`config.mk`:
```
export PLATFORM = asap7
export DESIGN_NAME = adc_capture_buffer
export DESIGN_NICKNAME = d
export VERILOG_FILES = /design/src/rtl/adc_capture_buffer.sv
export SDC_FILE = /design/constraint.sdc
export NUM_CORES = 2
export LEC_CHECK = 0
export ABC_CLOCK_PERIOD_IN_PS = 277
export BUFFER_PORTS_ARGS = -buffer_cell BUFx2_ASAP7_75t_R
export CORE_ASPECT_RATIO = 0.7
export CORE_MARGIN = 1
export CORE_UTILIZATION = 32
export CORNER = BC
export DETAILED_ROUTE_END_ITERATION = 6
export PLACE_DENSITY = 0.52
export REMOVE_ABC_BUFFERS = 1
export SKIP_LAST_GASP = 1
export SYNTH_ARGS = -nofsm -noshare
export SYNTH_HDL_FRONTEND = slang
export SYNTH_SLANG_ARGS = --single-unit
```
`constraint.sdc`:
```
# times in ps, capacitances in fF
create_clock -name mainclk -period 277 [get_ports mainclk]
set_input_delay 0 -clock mainclk [delete_from_list [all_inputs] [get_ports mainclk]]
set_output_delay 0 -clock mainclk [all_outputs]
set_load 3 [all_outputs]
```
`src/rtl/adc_capture_buffer.sv`:
```
// rtl/adc_capture_buffer.sv - Triggered, decimating ADC capture buffer with valid/ready readout
//
// Arms on a command pulse, starts on a fresh trigger rising edge, stores every
// (decim+1)-th ADC sample into on-chip RAM until n_samples are held, then
// streams them out as 16-bit words or 8-bit bytes over a valid/ready port.
//
// Ports:
//   mainclk    - system clock, rising edge
//   rstb       - asynchronous active-low reset
//   arm        - one-cycle arm pulse, honoured only in IDLE
//   abort      - synchronous abort, highest priority, any state
//   trigger    - trigger level, a 0->1 edge in ARMED starts capture
//   adc_valid  - one-cycle strobe per converted sample
//   adc_data   - ADC sample, qualified by adc_valid
//   decim      - keep one sample in (decim+1), latched on arm
//   n_samples  - samples to capture (0 or > DEPTH means DEPTH), latched on arm
//   out_mode   - 0: 16-bit words, 1: 8-bit bytes (high byte first), latched on arm
//   rd_ready   - consumer ready
//   rd_valid   - rd_data valid
//   rd_data    - output word (zero when rd_valid is low)
//   data_ready - buffer filled, readout pending or in progress
//   state      - FSM state: IDLE=0, ARMED=1, CAPTURE=2, READOUT=3
//   arm_err    - sticky flag, arm seen outside IDLE; cleared by abort or reset
//
// Build option CAPTURE_HEADER_EN: readout starts with one header word
// {out_mode, 3'b101, n_latched[11:0]} (two bytes in 8-bit mode).

module adc_capture_buffer #(
  parameter int ADC_W   = 14,
  parameter int DEPTH   = 128,
  parameter int AW      = $clog2(DEPTH),
  parameter int DECIM_W = 8
) (
  input  logic               mainclk,
  input  logic               rstb,
  input  logic               arm,
  input  logic               abort,
  input  logic               trigger,
  input  logic               adc_valid,
  input  logic [ADC_W-1:0]   adc_data,
  input  logic [DECIM_W-1:0] decim,
  input  logic [AW:0]        n_samples,
  input  logic               out_mode,
  input  logic               rd_ready,
  output logic               rd_valid,
  output logic [15:0]        rd_data,
  output logic               data_ready,
  output logic [1:0]         state,
  output logic               arm_err
);

`ifdef CAPTURE_HEADER_EN
  localparam int HDR = 1;
`else
  localparam int HDR = 0;
`endif

  localparam logic [AW:0] DEPTH_N = (AW+1)'(DEPTH);

  typedef enum logic [1:0] {
    S_IDLE    = 2'd0,
    S_ARMED   = 2'd1,
    S_CAPTURE = 2'd2,
    S_READOUT = 2'd3
  } state_e;

  state_e             state_q, state_d;
  logic               trig_q, trig_d;
  logic [DECIM_W-1:0] decim_q, decim_d;
  logic               out_mode_q, out_mode_d;
  logic [AW:0]        n_q, n_d;
  logic [AW:0]        wr_ptr_q, wr_ptr_d;
  logic [DECIM_W-1:0] dec_cnt_q, dec_cnt_d;
  logic [AW+2:0]      widx_q, widx_d;
  logic               start_q, start_d;
  logic               rd_valid_q, rd_valid_d;
  logic               data_ready_q, data_ready_d;
  logic               arm_err_q, arm_err_d;

  logic               mem_we;
  logic [ADC_W-1:0]   mem [DEPTH];
  logic [ADC_W-1:0]   ram_rdata_q;

  // Output word index -> (unit, byte) -> sample address. A unit is one
  // 16-bit quantity (header or sample); in byte mode each unit spans two words.
  logic [AW+1:0]      unit_idx;
  logic [AW+1:0]      samp_idx;
  logic [AW-1:0]      rd_addr;
  logic               byte_lo;
  logic [15:0]        word16;
  logic [15:0]        word_out;
  logic [AW+2:0]      base_words;
  logic [AW+2:0]      total_words;
  logic               last_word;
  logic               unused_addr_bits;

  assign unit_idx    = out_mode_q ? widx_q[AW+2:1] : widx_q[AW+1:0];
  assign byte_lo     = out_mode_q & widx_q[0];
  assign samp_idx    = unit_idx - (AW+2)'(HDR);
  assign rd_addr     = samp_idx[AW-1:0];
  assign unused_addr_bits = ^samp_idx[AW+1:AW];

`ifdef CAPTURE_HEADER_EN
  logic [15:0] n_ext;
  logic [15:0] header;
  assign n_ext  = 16'(n_q);
  assign header = {out_mode_q, 3'b101, n_ext[11:0]};
  assign word16 = (unit_idx == '0) ? header : 16'(ram_rdata_q);
`else
  assign word16 = 16'(ram_rdata_q);
`endif

  assign word_out    = out_mode_q ? {8'h00, (byte_lo ? word16[7:0] : word16[15:8])} : word16;
  assign base_words  = (AW+3)'(n_q) + (AW+3)'(HDR);
  assign total_words = out_mode_q ? {base_words[AW+1:0], 1'b0} : base_words;
  assign last_word   = (widx_q == total_words - (AW+3)'(1));

  // RAM: write port from capture, registered read addressed by the word index.
  // The address only moves on a transfer, so the registered output stays put
  // under backpressure and is current one cycle after each transfer.
  always_ff @(posedge mainclk) begin
    if (mem_we) begin
      mem[wr_ptr_q[AW-1:0]] <= adc_data;
    end
    ram_rdata_q <= mem[rd_addr];
  end

  always_ff @(posedge mainclk or negedge rstb) begin
    if (!rstb) begin
      state_q      <= S_IDLE;
      trig_q       <= 1'b0;
      decim_q      <= '0;
      out_mode_q   <= 1'b0;
      n_q          <= '0;
      wr_ptr_q     <= '0;
      dec_cnt_q    <= '0;
      widx_q       <= '0;
      start_q      <= 1'b0;
      rd_valid_q   <= 1'b0;
      data_ready_q <= 1'b0;
      arm_err_q    <= 1'b0;
    end else begin
      state_q      <= state_d;
      trig_q       <= trig_d;
      decim_q      <= decim_d;
      out_mode_q   <= out_mode_d;
      n_q          <= n_d;
      wr_ptr_q     <= wr_ptr_d;
      dec_cnt_q    <= dec_cnt_d;
      widx_q       <= widx_d;
      start_q      <= start_d;
      rd_valid_q   <= rd_valid_d;
      data_ready_q <= data_ready_d;
      arm_err_q    <= arm_err_d;
    end
  end

  always_comb begin
    state_d      = state_q;
    trig_d       = trigger;
    decim_d      = decim_q;
    out_mode_d   = out_mode_q;
    n_d          = n_q;
    wr_ptr_d     = wr_ptr_q;
    dec_cnt_d    = dec_cnt_q;
    widx_d       = widx_q;
    start_d      = start_q;
    rd_valid_d   = rd_valid_q;
    data_ready_d = data_ready_q;
    arm_err_d    = arm_err_q;
    mem_we       = 1'b0;

    if (abort) begin
      state_d      = S_IDLE;
      wr_ptr_d     = '0;
      dec_cnt_d    = '0;
      widx_d       = '0;
      start_d      = 1'b0;
      rd_valid_d   = 1'b0;
      data_ready_d = 1'b0;
      arm_err_d    = 1'b0;
    end else begin
      if (arm && (state_q != S_IDLE)) begin
        arm_err_d = 1'b1;
      end
      case (state_q)
        S_IDLE: begin
          if (arm) begin
            decim_d    = decim;
            out_mode_d = out_mode;
            n_d        = ((n_samples == '0) || (n_samples > DEPTH_N)) ? DEPTH_N : n_samples;
            state_d    = S_ARMED;
          end
        end
        S_ARMED: begin
          // trig_q holds last cycle's level, so a trigger already high at
          // arm time produces no edge here.
          if (trigger && !trig_q) begin
            state_d   = S_CAPTURE;
            wr_ptr_d  = '0;
            dec_cnt_d = '0;
          end
        end
        S_CAPTURE: begin
          if (adc_valid) begin
            if (dec_cnt_q == '0) begin
              mem_we    = 1'b1;
              wr_ptr_d  = wr_ptr_q + (AW+1)'(1);
              dec_cnt_d = decim_q;
              if (wr_ptr_q + (AW+1)'(1) == n_q) begin
                state_d      = S_READOUT;
                data_ready_d = 1'b1;
                widx_d       = '0;
                start_d      = 1'b1;
              end
            end else begin
              dec_cnt_d = dec_cnt_q - DECIM_W'(1);
            end
          end
        end
        S_READOUT: begin
          // start_q spends the first cycle letting the RAM register word 0.
          if (start_q) begin
            start_d = 1'b0;
          end else if (!rd_valid_q) begin
            rd_valid_d = 1'b1;
          end else if (rd_ready) begin
            rd_valid_d = 1'b0;
            if (last_word) begin
              state_d      = S_IDLE;
              data_ready_d = 1'b0;
              widx_d       = '0;
              wr_ptr_d     = '0;
            end else begin
              widx_d = widx_q + (AW+3)'(1);
            end
          end
        end
        default: state_d = S_IDLE;
      endcase
    end
  end

  assign rd_valid   = rd_valid_q;
  assign rd_data    = rd_valid_q ? word_out : 16'h0000;
  assign data_ready = data_ready_q;
  assign state      = state_q;
  assign arm_err    = arm_err_q;

endmodule

```
## After elaboration in Yosys (flattened, before gate mapping)

Memories as Yosys holds them, arrays and structs flattened. A register that Yosys moved wholly into a read port is not among the register bits.
Index checks and enable logic that the tools add are counted.

| storage, ports and cells | value |
|---|---|
| flip-flop bits (word level) | 50 |
| bits in writable memories | 1792 |
| output and inout port bits | 21 |
| logic and storage cells | 119 |
| memories | 1 |

Memories:

| name | depth | width | read ports | clocked after Yosys merged registers in | wr ports | line | RTL |
|---|---|---|---|---|---|---|---|
| mem | 128 | 14 | 1 | 1 | 1 | 81 | `logic [ADC_W-1:0] mem [DEPTH];` |

| operators by class | value |
|---|---|
| add/sub/neg operators | 4 |
| magnitude comparators | 1 |
| equal/unequal tests | 15 |
| mux-type cells | 63 |
| bitwise logic cells | 2 |
| reductions and logical operators | 21 |

Operators with widths:

| cell | count |
|---|---|
| $mux 8 | 13 |
| $mux 10 | 8 |
| $mux 14 | 2 |
| $ne 3x3->1 const B | 9 |
| $pmux 8 s3 | 1 |
| $mux 1 | 22 |
| $mux 2 | 10 |
| $pmux 10 s2 | 1 |
| $logic_not 8->1 | 2 |
| $pmux 8 s2 | 1 |
| $reduce_and 8->1 | 2 |
| $add 10x1->10 const B | 1 |
| $eq 10x10->1 | 1 |
| $sub 9x1->10 const B | 1 |
| $mux 9 | 1 |
| $reduce_and 9->1 | 1 |
| $add 8x1->8 const B | 1 |
| $eq 8x8->1 | 1 |
| $gt 8x8->1 const B | 1 |
| $pmux 2 s4 | 1 |
| $sub 8x1->8 const B | 1 |
| $mux 7 | 1 |
| $reduce_and 7->1 | 1 |
| $reduce_and 3->1 | 2 |
| 15 further kinds | 21 |

## Longest topological paths before layout

| depth | value |
|---|---|
| depth in word-level cells | 9 |
| depth in mapped cells | 13 |
| depth with buffers taken out | 8 |

## Worst setup path before layout

OpenSTA, ideal clock, no wires.

| timing | value |
|---|---|
| kind | flip-flop to flip-flop |
| start point | reg dec_cnt_q[0] |
| end point | mem mem[34][0] |
| data arrival time | 287.2 ps |
| required time | 261.9 ps |
| setup slack | -25.3 ps |
| stages on the path, launching flop included | 12 |
| buffers on the path | 3 |
| period minus slack after synthesis | 302.3 ps |
| cells stage by stage | DFFASRHQNx1 > AND5x2 > AND4x1 > AND3x1 > BUFx3 > AND2x4 > AND3x1 > BUFx6f > NAND2x2 > BUFx4f > NAND2x1 > OA21x2 |

| on the way | value |
|---|---|
| cells in the longest elaborated chain, start to end | 7 |

RTL lines:

| element | line | RTL |
|---|---|---|
| start, declared | 73 | `logic [DECIM_W-1:0] dec_cnt_q, dec_cnt_d;` |
| start signal, assigned | 149 | `dec_cnt_q <= dec_cnt_d;` |
| $logic_not 8->1 | 206 | `if (dec_cnt_q == '0) begin` |
| $mux 1 | 206 |  |
| $mux 1 | 205 | `if (adc_valid) begin` |
| $mux 1 | 186 | `case (state_q)` |
| $mux 1 | 173 | `if (abort) begin` |
| $mux 1 | 122 | `if (mem_we) begin` |
| $mux 1 (not written as such) | 123 | `mem[wr_ptr_q[AW-1:0]] <= adc_data;` |
| end, declared | 81 |  |

No other way between the ends.

## Worst setup path in the final report

| timing | value |
|---|---|
| start point | reg out_mode_q |
| end point | reg ram_rdata_q[6], read port of mem |

| on the way | value |
|---|---|
| cells in the longest elaborated chain, start to end | 1 |

RTL lines:

| element | line | RTL |
|---|---|---|
| start, declared | 70 | `logic out_mode_q, out_mode_d;` |
| start signal, assigned | 146 | `out_mode_q <= out_mode_d;` |
| $mux 7 | 97 | `assign unit_idx = out_mode_q ? widx_q[AW+2:1] : widx_q[AW+1:0];` |
| end, declared | 82 | `logic [ADC_W-1:0] ram_rdata_q;` |

No other way between the ends.
A chain may end at the register's enable or synchronous reset.

==> run_results.csv <==
group,metric,value,unit
routing,wl_per_cell,3.624,µm
layout,final_cell_area,1457,µm²
worst_setup_path,crit_path_max_fanout,18,
layout,fin_cells,10991,
hold_path,holdCritStartpoint,"adc_data[3]",
routing,vias,95796,
worst_setup_path,cp-start-kind,"flop",
routing,vias_per_cell,8.716,
floorplan,die_width,77.63,µm
sta,worstMarginPinSlew,191.2,ps
synth,synth-seq-cells,1856,
hold_path,min_path_type,"input pin to flop",
synth,ys.flop_type,"DFFHQNx1",
worst_setup_path,reg2reg_to,"ram_rdata_q[6]",
sta,setup_viol,1706,
layout,drive_gt1_frac,0.5707,
routing,drt-m2-wl,17.49,mm
place,dp_cells,10329,
worst_setup_path,crit_type,"flop to flop",
floorplan,ioPinCount,59,
worst_setup_path,cp_common_cell,"BUFx6f",
layout,mostFrequentLayoutCell,"OA21x2",
place,port-buffer-count,56,
synth,ys_async_sr_fraction,0.02694,
place,place_ws,-76.84,ps
worst_setup_path,worstSetupEndpointType,"flop",
clocking,htree_levels,3,
synth,ys_seq_area_frac,0.4258,
synth,yosysWarnings,1,
sta,max_freq,2704,MHz
worst_setup_path,path_delay_family,"compound AO/OA/AOI/OAI gates",
layout,fillers,17559,
floorplan,core,3980,µm²
worst_setup_path,worst_ep_required_time,354,ps
sta,grt_setup_unrepaired,"true",
sta,min_period,369.9,ps
routing,drt_iter0_markers,2166,
sta,maxSlewViolCount,0,
floorplan,die_h,54.94,µm
synth,synth.top_cell.area_share,0.4110,
routing,ant_nets,0,
routing,drc,0,
routing,drt_pre_antenna_iters,4,
sta,finalClockSkew,15.67,ps
place,dpl_cell_area,1341,µm²
sta,fin_hold_ws,7.988,ps
sta,worst_slew_margin_rel,0.4026,
sta,hold_viol,0,
power_and_ir_drop,p_total,0.03608,W
sta,finalCritPeriodShare,1.335,
synth,synthTopCellsByArea,"DFFHQNx1 41%, OA21x2 15%, NAND2x1 12%, AND2x2 7.0%, OA211x2 5.5%",
hold_path,worstHoldPathCells,6,
synth,yosysTopAreaCell,"DFFHQNx1",
place,gp_congestion,0.5907,
clocking,path_clk_slew,17,ps
clocking,tritoncts,"done",
synth,synthDistinctLibCells,47,
synth,syn_area_per_cell,0.1341,µm²
global_route,grt_usage,0.1062,
worst_setup_path,cpPeakStageDelay,43,ps
global_route,grt_pass1_wl,55.04,mm
layout,antenna_cells,0,
power_and_ir_drop,vdd_ir_drop_max,12.21,mV
global_route,overflow,0,
worst_setup_path,cp_slowest_cell,"DFFASRHQNx1",
floorplan,row_count,195,
routing,dr_wl_m3,17.07,mm
synth,netlist_area,1281,µm²
clocking,clock_path_buffers,3,
hold_path,hold_end,"mem[8][3]",
worst_setup_path,cp_num_cells,14,
worst_setup_path,rrSetupSlack,-93,ps
layout,nets,10269,
layout,mostFrequentLayoutCells,"1872 x OA21x2, 1806 x DFFHQNx1, 1644 x NAND2x1, 1003 x AND2x2, 600 x OA211x2",
power_and_ir_drop,powerDensity,24770,nW/µm²
synth,syn_inst,9558,
power_and_ir_drop,p_leak,1164,nW
layout,area_growth,13.71,%
global_route,grt_max_degree,61,
place,dp_hpwl,26.30,mm
worst_setup_path,cp_data_arrival_time,447,ps
clocking,cts_buffers,92,
worst_setup_path,r2r-start,"out_mode_q",
clocking,root_buffer,"BUFx16f",
sta,fin_ws,-92.87,ps
worst_setup_path,r2r_cells,14,
worst_setup_path,crit_chain,"BUFx6f > BUFx6f > NAND2x2 > OAI21x1 > BUFx6f > BUFx3 > BUFx6f > BUFx12f > AND2x4 > OA33x2 > OA211x2 > OR3x1 > OA211x2 > AOI211x1",
global_route,grt_pass1_vias,80466,
floorplan,start_util,0.3219,
routing,dr_wl_m4,4.697,mm
outcome,violations,"negative setup slack",
routing,wl,39.83,mm
worst_setup_path,critPathBufInv,6,
clocking,clock-sinks,1856,
clocking,clk_latency,104,ps
outcome,status,"finished, violations left",
floorplan,die_area,4265,µm²
job,maxCapViolCount,0,
[how the worst max path moves through the flow]
stage          startpoint         endpoint  slack, ps
2_1_floorplan  out_mode_q  ram_rdata_q[11]      -2805
3_3_place_gp   out_mode_q  ram_rdata_q[11]        -74
3_5_place_dp   out_mode_q  ram_rdata_q[11]        -77
4_1_cts         widx_q[2]   ram_rdata_q[6]        -73
5_1_grt        out_mode_q   ram_rdata_q[3]       -101
6_report       out_mode_q   ram_rdata_q[6]        -93
[what timing repair did]
| action | in CTS | in global routing |
|---|---|---|
| hold endpoints to repair | 1793 | 0 |
| hold buffers | 324 | 0 |
| setup buffers | 36 | 39 |
| gates resized for setup | 238 | 233 |
| cloned | 68 | 31 |
| setup endpoints to repair | 1766 | 1461 |
| pin swaps | 50 | 64 |
[synthesized netlist by cell type (2+ instances only)]
cell and instances:
DFFHQNx1 1806, OR2x2 204, NAND2x2 122, BUFx2 850, AND5x1 3, AOI21x1 16, OAI21x1 31, OA22x2 2
AO32x1 26, OR3x1 180, OA31x2 8, BUFx5 8, BUFx3 34, AOI221x1 3, NOR2x1 23, OA211x2 600
NAND2x1 1820, AO33x2 14, BUFx6f 22, BUFx4 2, NAND3x1 2, AND3x1 49, XOR2x2 7, OA21x2 1872
AO221x1 13, OAI22x1 5, INVx1 46, OA33x2 178, AO21x1 439, XNOR2x2 13, NOR3x1 3, AND4x1 6
BUFx4f 9, AOI211x1 41, AND2x2 1022, OR4x1 12, DFFASRHQNx1 50, OR5x1 5, AO222x2 4
[through the flow]
stage / TNS (ps) / util
3_5_place_dp: -46653 / 0.3370
4_1_cts: -27511 / 0.3616
2_1_floorplan: -136723 / -
6_report: -27312 / 0.3660
5_1_grt: -32893 / 0.3660
3_3_place_gp: -43718 / 0.3370
[logic make-up after synthesis]
group / share of synthesized area
flip-flops: 0.4258
AND/OR/NAND/NOR: 0.2424
AO/OA/AOI/OAI: 0.2727
XOR/XNOR: 0.002503
other: 0.00006828
buffers and inverters: 0.05652
[per-layer routing]
| metal | GRT usage | share of wire |
|---|---|---|
| M2 | 0.2826 | 0.44 |
| M3 | 0.1902 | 0.43 |
| M4 | 0.03758 | 0.12 |
| M5 | 0.01117 | 0.014 |
| M6 | 0 | 0.000025 |
| M7 | 0 | 0 |
[report_power, final]
| group | total [W] | switching, W | internal [W] |
|---|---|---|---|
| Sequential | 0.0104 | 0.000159 | 0.0103 |
| Clock | 0.00925 | 0.00385 | 0.00540 |
| Combinational | 0.0164 | 0.00864 | 0.00775 |
| Total | 0.0361 | 0.0127 | 0.0234 |
[state kept, by name, indices dropped and copies added, names as in the netlist, 2 cells and up]
register / count
ram_rdata_q: 14
mem: 1792
dec_cnt_q: 8
wr_ptr_q: 8
state: 2
n_q: 8
decim_q: 8
widx_q: 10
[area by class of cell]
| class | instances | area (µm²) | share of cell area |
|---|---|---|---|
| clock buffers | 143 | 49.34 | 0.03386 |
| clock inverters | 26 | 4.345 | 0.002982 |
| inverters | 47 | 2.114 | 0.001451 |
| multi-input cells | 6730 | 676.5 | 0.4643 |
| flip-flops and latches | 1856 | 545.6 | 0.3745 |
| well taps | 685 | 19.97 | 0.01371 |
| tie cells | 52 | 2.274 | 0.001561 |
| repair buffers | 1452 | 156.8 | 0.1076 |
[worst min-delay path, delay by kind of cell]
family	cells	cell delay, ps
AO/OA/AOI/OAI	1	19
buffers and inverters	5	80
Note: power is estimated with default switching activity, not from simulation.
